--- src/rtl/serial_link_pkg.sv ---
// Shared definitions for the 8-bit serial link (transmit and receive sides).
// Latency: n/a (types and constants only).
// Backpressure: n/a.
package serial_link_pkg;

  localparam int LINK_WIDTH = 8;
  localparam int LINK_GAP   = 1;

  typedef enum logic [1:0] {
    IDLE  = 2'd0,
    SHIFT = 2'd1,
    GAP   = 2'd2
  } enc_state_t;

endpackage

--- src/rtl/frame_counter.sv ---
// Clearable up-counter flagging the last count of a bit or gap phase.
// Latency: clear/enable take effect on the next edge; terminal is combinational from the count.
// Backpressure: none; holds its value while enable is low.
module frame_counter #(
  parameter int CNT_W = 4,
  parameter int LAST  = 7
) (
  input  logic clock,
  input  logic reset,
  input  logic clear,
  input  logic enable,
  output logic terminal
);

  logic [CNT_W-1:0] count;

  always_ff @(posedge clock) begin
    if (reset || clear) begin
      count <= '0;
    end else if (enable) begin
      count <= count + 1'b1;
    end
  end

  assign terminal = (count == CNT_W'(LAST));

endmodule

--- src/rtl/serial_encoder.sv ---
// PISO frame encoder: byte in over valid/ready, LSB-first bits out, then frameSync gap slots.
// Latency: bit 0 appears the cycle after accept; frames repeat every WIDTH+GAP_CYCLES cycles.
// Backpressure: one-entry holding buffer; inReady drops while it is full.
module serial_encoder
  import serial_link_pkg::*;
#(
  parameter int WIDTH      = LINK_WIDTH,
  parameter int GAP_CYCLES = LINK_GAP
) (
  input  logic             clock,
  input  logic             reset,
  input  logic [WIDTH-1:0] parallelIn,
  input  logic             inValid,
  output logic             inReady,
  output logic             serialOut,
  output logic             frameSync,
  output logic             busy
);

  localparam int BIT_W = $clog2(WIDTH + 1);
  localparam int GAP_W = $clog2(GAP_CYCLES + 1);

  enc_state_t       state;
  logic [WIDTH-1:0] shiftReg;
  logic [WIDTH-1:0] bufData;
  logic             bufValid;
  logic             accept;
  logic             bit_clr, bit_en, bit_last;
  logic             gap_clr, gap_en, gap_last;

  assign inReady = !bufValid && !reset;
  assign accept  = inValid && inReady;
  assign busy    = (state != IDLE);

  always_comb begin
    bit_clr = 1'b0;
    bit_en  = 1'b0;
    gap_clr = 1'b0;
    gap_en  = 1'b0;
    case (state)
      IDLE:  bit_clr = accept;
      SHIFT: begin
        bit_en  = !bit_last;
        gap_clr = bit_last;
      end
      GAP: begin
        gap_en  = !gap_last;
        bit_clr = gap_last;
      end
      default: ;
    endcase
  end

  frame_counter #(.CNT_W(BIT_W), .LAST(WIDTH - 1)) u_bit_cnt (
    .clock    (clock),
    .reset    (reset),
    .clear    (bit_clr),
    .enable   (bit_en),
    .terminal (bit_last)
  );

  frame_counter #(.CNT_W(GAP_W), .LAST(GAP_CYCLES - 1)) u_gap_cnt (
    .clock    (clock),
    .reset    (reset),
    .clear    (gap_clr),
    .enable   (gap_en),
    .terminal (gap_last)
  );

  // serialOut is registered one step ahead: shiftReg[0] is always the bit on the line.
  always_ff @(posedge clock) begin
    if (reset) begin
      state     <= IDLE;
      shiftReg  <= '0;
      bufData   <= '0;
      bufValid  <= 1'b0;
      serialOut <= 1'b0;
      frameSync <= 1'b0;
    end else begin
      if (accept && (state != IDLE) && !((state == GAP) && gap_last)) begin
        bufData  <= parallelIn;
        bufValid <= 1'b1;
      end
      case (state)
        IDLE: begin
          if (accept) begin
            shiftReg  <= parallelIn;
            serialOut <= parallelIn[0];
            state     <= SHIFT;
          end
        end
        SHIFT: begin
          if (bit_last) begin
            serialOut <= 1'b0;
            frameSync <= 1'b1;
            state     <= GAP;
          end else begin
            shiftReg  <= shiftReg >> 1;
            serialOut <= shiftReg[1];
          end
        end
        GAP: begin
          if (gap_last) begin
            frameSync <= 1'b0;
            if (bufValid) begin
              shiftReg  <= bufData;
              serialOut <= bufData[0];
              bufValid  <= 1'b0;
              state     <= SHIFT;
            end else if (accept) begin
              shiftReg  <= parallelIn;
              serialOut <= parallelIn[0];
              state     <= SHIFT;
            end else begin
              state <= IDLE;
            end
          end
        end
        default: state <= IDLE;
      endcase
    end
  end

endmodule
--- config.mk ---
export PLATFORM = ihp-sg13g2
export DESIGN_NAME = serial_encoder
export DESIGN_NICKNAME = d
export VERILOG_FILES = /design/src/rtl/serial_link_pkg.sv /design/src/rtl/frame_counter.sv /design/src/rtl/serial_encoder.sv
export SDC_FILE = /design/constraint.sdc
export NUM_CORES = 1
export LEC_CHECK = 0
export BUFFER_PORTS_ARGS = -buffer_cell sg13g2_buf_2
export CAP_MARGIN = 5
export CORE_UTILIZATION = 57
export DETAILED_ROUTE_END_ITERATION = 10
export PLACE_DENSITY = 0.79
export SLEW_MARGIN = 10
export SYNTH_ARGS = -nofsm -noshare
export SYNTH_HDL_FRONTEND = slang
export SYNTH_HIERARCHICAL = 1
export SYNTH_SLANG_ARGS = --single-unit
--- constraint.sdc ---
create_clock -name clock -period 1.1 [get_ports clock]
set_input_delay 0.165 -clock clock [delete_from_list [all_inputs] [get_ports clock]]
set_output_delay 0.165 -clock clock [all_outputs]
set_load 0.05 [all_outputs]
# Word level (Yosys, flattened, before mapping)
# Index checks and enable logic that the tools add are counted.
[word_totals]
reg_bits = 26
output_inout_bits = 4
word_cells = 64
[classes]
n_addsub = 2
n_eq_ne = 7
mux = 27
bitwise = 1
reduce_logical = 19
[ops]
columns = ["op", "count"]
rows = [
  ["two-way mux 8 bit", 4],
  ["case mux 8 bit (3 select lines)", 1],
  ["two-way mux 1 bit", 15],
  ["AND reduction 3 bit", 3],
  ["!= test 2 bit, second input constant", 4],
  ["two-way mux 2 bit", 3],
  ["case mux 2 bit (3 select lines)", 1],
  ["logical AND 1 bit", 5],
  ["adder 4 x 1 -> 4 bit, second input constant", 1],
  ["equality test 4 x 3 -> 1 bit, second input constant", 1],
  ["logical NOT 1 bit", 4],
  ["case mux 1 bit (2 select lines)", 2],
  ["nonzero test 2 bit", 2],
  ["case mux 1 bit (3 select lines)", 1],
  ["nonzero test 3 bit", 1],
  ["equality test 2 x 1 -> 1 bit, second input constant", 1],
  ["equality test 2 bit, second input constant", 1],
  ["logical NOT 2 bit", 1],
  ["logical OR 1 bit", 2],
  ["AND reduction 2 bit", 1],
  ["adder 1 bit, second input constant", 1],
  ["inverter 1 bit", 1],
]

# Longest topological paths before layout
# Gate-level depths: netlist of the first run.
[logic_depth]
depth_word = 9
ltp_mapped = 7
depth_no_buf = 6

# By module
# The synthesis of the first run kept the hierarchy.
[modules_own_cells]
columns = ["mod", "instances", "cells_per_inst", "area_per_inst_um2", "seq_area_each_um2"]
rows = [
  ["serial_encoder", 1, 170, 2351.4, 979.8],
  ["frame_counter (u_bit_cnt)", 1, 18, 348.4, 196.0],
  ["frame_counter (u_gap_cnt)", 1, 5, 92.5, 49.0],
]

# Worst setup path before layout of the first run
# Ideal clock, no wire load.
[synth_timing]
path_kind = "flip-flop to flip-flop"
startpoint = "register state[0]"
endpoint = "register bufData[0]"
setup_ns = 0.126
t_arrival_ns = 0.917
t_required_ns = 0.974
slack_ns = 0.057
stages_incl_launch_ff = 7
path_buffers = 2
synth_period_minus_slack_ns = 1.043
cell_sequence = "dfrbpq_1 > buf_8 > or2_1 > and4_1 > buf_1 > nand2_1 > a21oi_1"
[synth_between]
word_cells_on_any_way = 6
[synth_rtl]
columns = ["element", "line_no", "rtl"]
rows = [
  ["start: declaration", "serial_encoder.sv:23", "enc_state_t state;"],
  ["start signal: assignment", "serial_encoder.sv:73", "state <= IDLE;"],
  ["start signal: assignment", "serial_encoder.sv:89", "state <= SHIFT;"],
  ["start signal: assignment", "serial_encoder.sv:96", "state <= GAP;"],
  ["nonzero test 2 bit", "--", ""],
  ["via busy", "serial_encoder.sv:17", "output logic busy"],
  ["logical AND 1 bit (2 in a row)", "serial_encoder.sv:80", "if (accept && (state != IDLE) && !((state == GAP) && gap_last)) begin"],
  ["end signal: assignment", "serial_encoder.sv:81", "bufData <= parallelIn;"],
  ["end: declaration", "serial_encoder.sv:25", "logic [WIDTH-1:0] bufData;"],
]
# The timed path passes the listed nets, and every way through them passes these cells.
# A chain may end at the register's enable or synchronous reset.

# Worst setup path in the final report of the first run
[layout_timing]
startpoint = "register bufValid"
endpoint = "output port inReady"
[layout_between]
elab_chain_cells = 2
[layout_rtl]
columns = ["element", "line_no", "rtl"]
rows = [
  ["start: declaration", "serial_encoder.sv:26", "logic bufValid;"],
  ["start signal: assignment", "serial_encoder.sv:76", "bufValid <= 1'b0;"],
  ["start signal: assignment", "serial_encoder.sv:82", "bufValid <= 1'b1;"],
  ["start signal: assignment", "serial_encoder.sv:108", "bufValid <= 1'b0;"],
  ["logical NOT 1 bit", "serial_encoder.sv:31", "assign inReady = !bufValid && !reset;"],
  ["logical AND 1 bit", "serial_encoder.sv:31", ""],
  ["end: declaration", "serial_encoder.sv:14", "output logic inReady,"],
]
# Every way passes these cells.

==> flow_summary.ini, run 1 <==
[status]
status = complete, no violations

[finish]
antenna_cells = 0
fin_cells = 246
utilization_pct = 68.2
multi_input_area_mm2 = 0.00135
fin_area_mm2 = 0.00323
final_nets = 256
area_growth_pct = 15.7
drive_above_1_share_pct = 15.9
nFillCells = 239
register_area_mm2 = 0.00123

[hold_path]
whs_endpoint = bufData[0]$_SDFFE_PP0P_
min_path_type = input port to flip-flop
hold_depth = 3
holdCritStartpoint = parallelIn[0]

[routing]
drc = 0
first_iter_violations = 143
drtAntennaViolNets = 0
first_pass_iters = 4
post_drt_via_cell_ratio = 5.99
routed_wl_um = 5230
vias = 1473
wire_per_inst_um = 21.3

[place]
gp_congestion = 0.495
port_buffers = 14
dpl.hpwl_um = 3980
dpl.cell_count = 232
placed_area_mm2 = 0.00306

[power_and_ir_drop]
p_int_mw = 1.52
leakagePower_nw = 109
irDropWorstVdd_mv = 5.00
p_comb_share_pct = 10.5
total_power_mw = 1.87
switching_share_pct = 18.6
powerDensity_mw_per_mm2 = 578
pwr-share-clk_pct = 20.7
seqPwrFrac_pct = 68.7
power.switching_uw = 347

[worst_setup_path]
rr_worst_depth = 5
cpPeakStageDelay_ps = 210
crit_fanout = 8
crit_arrival_ps = 870
path_class = flip-flop to output port
r2r_start = state[0]$_SDFFE_PP0P_
cpMostUsedCell = buf_2
endpoint_kind = output port
reg2reg_slack_ps = 70
critPathLaunchType = flip-flop
path_cells = buf_2 > buf_2 > nor2_1 > buf_2
crit_required_ps = 940
crit_slowest_cell = dfrbpq_2
timing.rr.end = bufData[7]$_SDFFE_PP0P_

[timing]
worst_pin_slew_ps = 206
worst_slew_margin_rel_pct = 91.8
fmaxAchievable_ghz = 0.965
timing_hold_violations_final = 0
fin_crit_sh_pct = 94.2
skew_ps = 8.04
fanout_violations = 0
tns_ps = 0
setup_violations = 0
drv_slew = 0
period_needed_ps = 1040
rsz0062_at_grt = true

[cts]
clock_path_buffers = 2
ctsHoldBuffers = 0
clkSinkCount = 25
numCtsBuffers = 5
cts_root_buf = buf_4
cts_tree = built
insertion_delay_ps = 200
cts.clk_slew.worst_paths_ps = 50
cts_htree_levels = 2

[yosys]
ys.flop_type = dfrbpq_1
yosys-top-cells-count = nand2_1 (31), dfrbpq_1 (25), nor2_1 (20), a221oi_1 (14), a21oi_1 (13)
yosysUniqueCellTypes = 29
ys_ff_latch = 25
yosys_warnings = 5
synthTopCellsByArea = dfrbpq_1 (44%), nand2_1 (8.1%), a221oi_1 (7.3%), nor2_1 (5.2%), a21oi_1 (4.2%)
synth_most_common_cell = nand2_1
synth_top_area_share_pct = 43.9
syn_avg_cell_area_um2 = 14.5
seq_area_frac_synth_pct = 43.9
syn_inst = 193
syn_area_mm2 = 0.00279
yosys.area.top_type = dfrbpq_1

[global_route]
track_usage_pct = 7.11
gr-total-overflow = 0
grt_antenna_before_repair = 0
grt_pass1_vias = 1472
grt_max_degree = 9
grt_pass1_wl_um = 8630

[floorplanning]
dieArea_mm2 = 0.0110
tap_cells = 0
io_pins = 15
start_util_pct = 59.0
coreArea_mm2 = 0.00474
die_x_um = 105
rows = 18
fp.dieH_um = 105

[flow_run]
drv_cap = 0
==> worst max-delay path by stage <==
stage,end,startpoint,cells after the start
4_1_cts,shiftReg[3]$_SDFFE_PP0P_,u_bit_cnt/count[1]$_SDFFE_PP0P_,5
3_3_place_gp,shiftReg[1]$_SDFFE_PP0P_,u_bit_cnt/count[0]$_SDFFE_PP0P_,6
2_1_floorplan,bufData[0]$_SDFFE_PP0P_,state[0]$_SDFFE_PP0P_,6
3_5_place_dp,shiftReg[3]$_SDFFE_PP0P_,u_bit_cnt/count[0]$_SDFFE_PP0P_,6
5_1_grt,shiftReg[1]$_SDFFE_PP0P_,bufValid$_SDFF_PP0_,5
6_report,inReady,bufValid$_SDFF_PP0_,4
==> cells in the final DEF (no fill, tap or decap), types with 3 or more instances in the layout <==
cell type,netlist,final
a21o_1,3,3
nor2_1,20,18
buf_2,2,22
and2_1,3,3
a21oi_1,13,13
buf_1,9,15
xor2_1,3,3
a221oi_1,14,14
tiehi,3,25
or2_1,9,8
dfrbpq_1,25,23
o21ai_1,9,9
nor3_1,6,6
nor2b_1,3,3
nand2_1,31,31
buf_4,3,6
nand4_1,9,9
nand2b_1,3,3
nand3_1,3,3
inv_1,11,13
==> logic make-up (layout without fill, tap and decap cells) <==
logic type	count (synthesis)	in the layout	synth area share, %
AO/OA/AOI/OAI	40	40	16.2
XOR/XNOR	5	5	2.60
buffers and inverters	26	57	7.54
flip-flops	25	25	43.9
other	3	25	0.780
AND/OR/NAND/NOR	94	94	29.0
==> worst max-delay path: cells and delay by family (launching register included) <==
family	cells	cell delay [ps]
DFF	1	210
and+or+nand+nor	1	80
buffers and inverters	3	380
==> final cells by class <==
class | instances | share of cell area, %
clock inverters | 3 | 0.506
repair buffers | 38 | 10.0
clock buffers | 5 | 2.25
tie cells | 25 | 5.62
flip-flops and latches | 25 | 38.0
multi-input cells | 139 | 41.7
inverters | 11 | 1.91
==> flip-flops by register name (all words and copies together), names as in the netlist <==
signal	flops
serialOut	1
u_gap_cnt/count	1
bufData	8
frameSync	1
u_bit_cnt/count	4
shiftReg	7
bufValid	1
state	2
==> stage by stage <==
| stage | hold slack, ps | setup WS, ps |
|---|---|---|
| 6_report | 139 | 63.6 |
| 5_1_grt | 139 | -26.3 |
| 2_1_floorplan | 221 | 56.8 |
| 3_3_place_gp | 291 | 54.4 |
| 4_1_cts | 139 | 1.81 |
| 3_5_place_dp | 298 | 13.6 |
==> layer usage <==
layer	part of all wire, %	track usage [%]	vias up	wire (µm)
Metal1	-	-	762	-
Metal2	53	19.0	659	2760
Metal3	43	10.5	50	2240
Metal4	4.4	0	2	230
Metal5	0.17	0	-	9
==> power by group through the flow <==
stage | logic [mW] | clock network (mW) | registers [mW]
after global placement | 0.175 | 0 | 1.30
after detailed placement | 0.183 | 0 | 1.30
final | 0.197 | 0.387 | 1.28
after CTS | 0.185 | 0.391 | 1.28
after floorplan | 0.134 | 0 | 1.30
after global routing | 0.220 | 0.431 | 1.28
==> what timing repair did <==
action,4_1_cts,5_1_grt
pin swaps,0,6
setup buffers,0,6
gates resized for setup,1,13
setup endpoints to repair,2,18
(Power assumes the default switching activity.)
==> inputs of run 2 (changes only) <==
--- a/config.mk
+++ b/config.mk
@@ -7,6 +7,7 @@
 export LEC_CHECK = 0
 export BUFFER_PORTS_ARGS = -buffer_cell sg13g2_buf_2
 export CAP_MARGIN = 5
+export CORE_MARGIN = 24
 export CORE_UTILIZATION = 57
 export DETAILED_ROUTE_END_ITERATION = 10
 export PLACE_DENSITY = 0.79
==> flow_summary.ini, run 2 (synthesis results as in run 1) <==
[power_and_ir_drop]
pwr-share-clk_pct = 20.5
power.switching_uw = 338
powerDensity_mw_per_mm2 = 580
switching_share_pct = 18.2
seqPwrFrac_pct = 69.0
leakagePower_nw = 91.7
p_int_mw = 1.52
irDropWorstVdd_mv = 7.86
total_power_mw = 1.86
p_comb_share_pct = 10.5

[worst_setup_path]
crit_required_ps = 1160
endpoint_kind = flip-flop
cpPeakStageDelay_ps = 250
crit_arrival_ps = 1090
crit_fanout = 8
worstPathBufferInverterCount = 1
path_cells = buf_2 > or2_1 > and4_2 > nand2_1 > a21oi_1
crit_slowest_cell = and4_2
crit_family = simple AND/OR/NAND/NOR gates
path_class = flip-flop to flip-flop
critPathLaunchType = flip-flop

[finish]
largest_reg_flops = 8
final_cell_mix = nand2_1 (31), tiehi (25), dfrbpq_1 (23)
area_growth_pct = 14.7
antenna_cells = 0
fin_cells = 245
reg.largest.list = bufData x8, shiftReg x7, u_bit_cnt/count x4
final_nets = 255
regMostFlops = bufData
drive_above_1_share_pct = 13.5
final_common_cell = nand2_1

[timing]
setup_violations = 0
timing_hold_violations_final = 0
fanout_violations = 0
fmaxAchievable_ghz = 0.974
skew_ps = 6.14
drv_slew = 0
fin_crit_sh_pct = 93.3
worst_slew_margin_rel_pct = 91.7
period_needed_ps = 1030
tns_ps = 0
holdWs_ps = 128
worst_pin_slew_ps = 209

[place]
dpl.hpwl_um = 4040
dpl.cell_count = 235
port_buffers = 14
gp_congestion = 0.480

[cts]
clkSinkCount = 25
cts_tree = built
numCtsBuffers = 5
cts.clk_slew.worst_paths_ps = 50
clock_path_buffers = 2
insertion_delay_ps = 190
cts_root_buf = buf_4
cts_htree_levels = 2

[routing]
first_pass_iters = 4
drtAntennaViolNets = 0
first_iter_violations = 125
post_drt_via_cell_ratio = 5.90
drc = 0
wire_per_inst_um = 21.1
routed_wl_um = 5180
vias = 1445

[global_route]
grt_use_metal3_pct = 8.20
grt_pass1_wl_um = 8270
grt_use_metal2_pct = 13.1
track_usage_pct = 5.23
gr-total-overflow = 0
grt_max_degree = 9
grt-busiest-layer = Metal2
grt_pass1_vias = 1416
grt_use_metal4_pct = 0.201
grt_antenna_before_repair = 0

[floorplanning]
rows = 17
coreArea_mm2 = 0.00447
die_x_um = 118
dieArea_mm2 = 0.0139
start_util_pct = 62.4
tap_cells = 0
io_pins = 15
fp.dieH_um = 118

[flow_run]
drv_cap = 0

[status]
status = complete, no violations

[hold_path]
min_path_type = input port to flip-flop
-- run 2: cell count changes in the layout (fill, tap and decap cells not counted), sizes merged --
cell / previous run / this run
buf: 43 / 42
-- run 2: through the flow --
| step | utilization [%] | setup WS [ps] | area, µm² |
|---|---|---|---|
| finish | 71.6 | 73.8 | 3200 |
| global route | 71.6 | -14.4 | 3200 |
| CTS | 71.0 | 20.5 | 3180 |
| detailed placement | 69.0 | 48.1 | 3090 |
| global placement | 69.0 | 70.5 | 3090 |
| floorplan | - | 56.8 | 2950 |
-- run 2: area by class of cell --
type / instances / area [µm²]
multi-input cells: 139 / 1340
fillers: 227 / 1270
flip-flops and latches: 25 / 1230
repair buffers: 37 / 303
tie cells: 25 / 181
clock buffers: 5 / 72.6
inverters: 11 / 61.7
clock inverters: 3 / 16.3
-- run 2: repair_timing --
action	4_1_cts	5_1_grt
setup endpoints to repair	0	19
hold endpoints to repair	0	0
gates resized for setup	0	7
setup buffers	0	2
hold buffers	0	0
-- run 2: path summary, 6_finish.rpt --
kind / startpoint / end / slack (ps) / depth (start not counted)
max: state[1]$_SDFFE_PP0P_ / bufData[2]$_SDFFE_PP0P_ / 70 / 5
min: reset / state[0]$_SDFFE_PP0P_ / 130 / 2
max reg2reg: state[1]$_SDFFE_PP0P_ / bufData[2]$_SDFFE_PP0P_ / 70 / 5
min reg2reg: bufData[1]$_SDFFE_PP0P_ / bufData[1]$_SDFFE_PP0P_ / 310 / 2
-- run 2: metal layers --
metal | share of wire [%] | routed length [µm] | up-vias
Metal5 | 0 | 0 | -
Metal4 | 5.7 | 294 | 0
Metal3 | 45 | 2310 | 61
Metal2 | 50 | 2570 | 625
Metal1 | - | - | 759
-- run 2: power by group through the flow --
stage | logic (mW) | clock network [mW] | registers (mW)
final | 0.195 | 0.380 | 1.28
after global routing | 0.219 | 0.427 | 1.28
after CTS | 0.188 | 0.393 | 1.28
after detailed placement | 0.186 | 0 | 1.30
after global placement | 0.180 | 0 | 1.30
after floorplan | 0.134 | 0 | 1.30
-- run 2: worst reg2reg max path: stages (launching register included) --
cell and delay [ps]:
dfrbpq_2 240, buf_2 130, or2_1 120, and4_2 250
nand2_1 90, a21oi_1 70
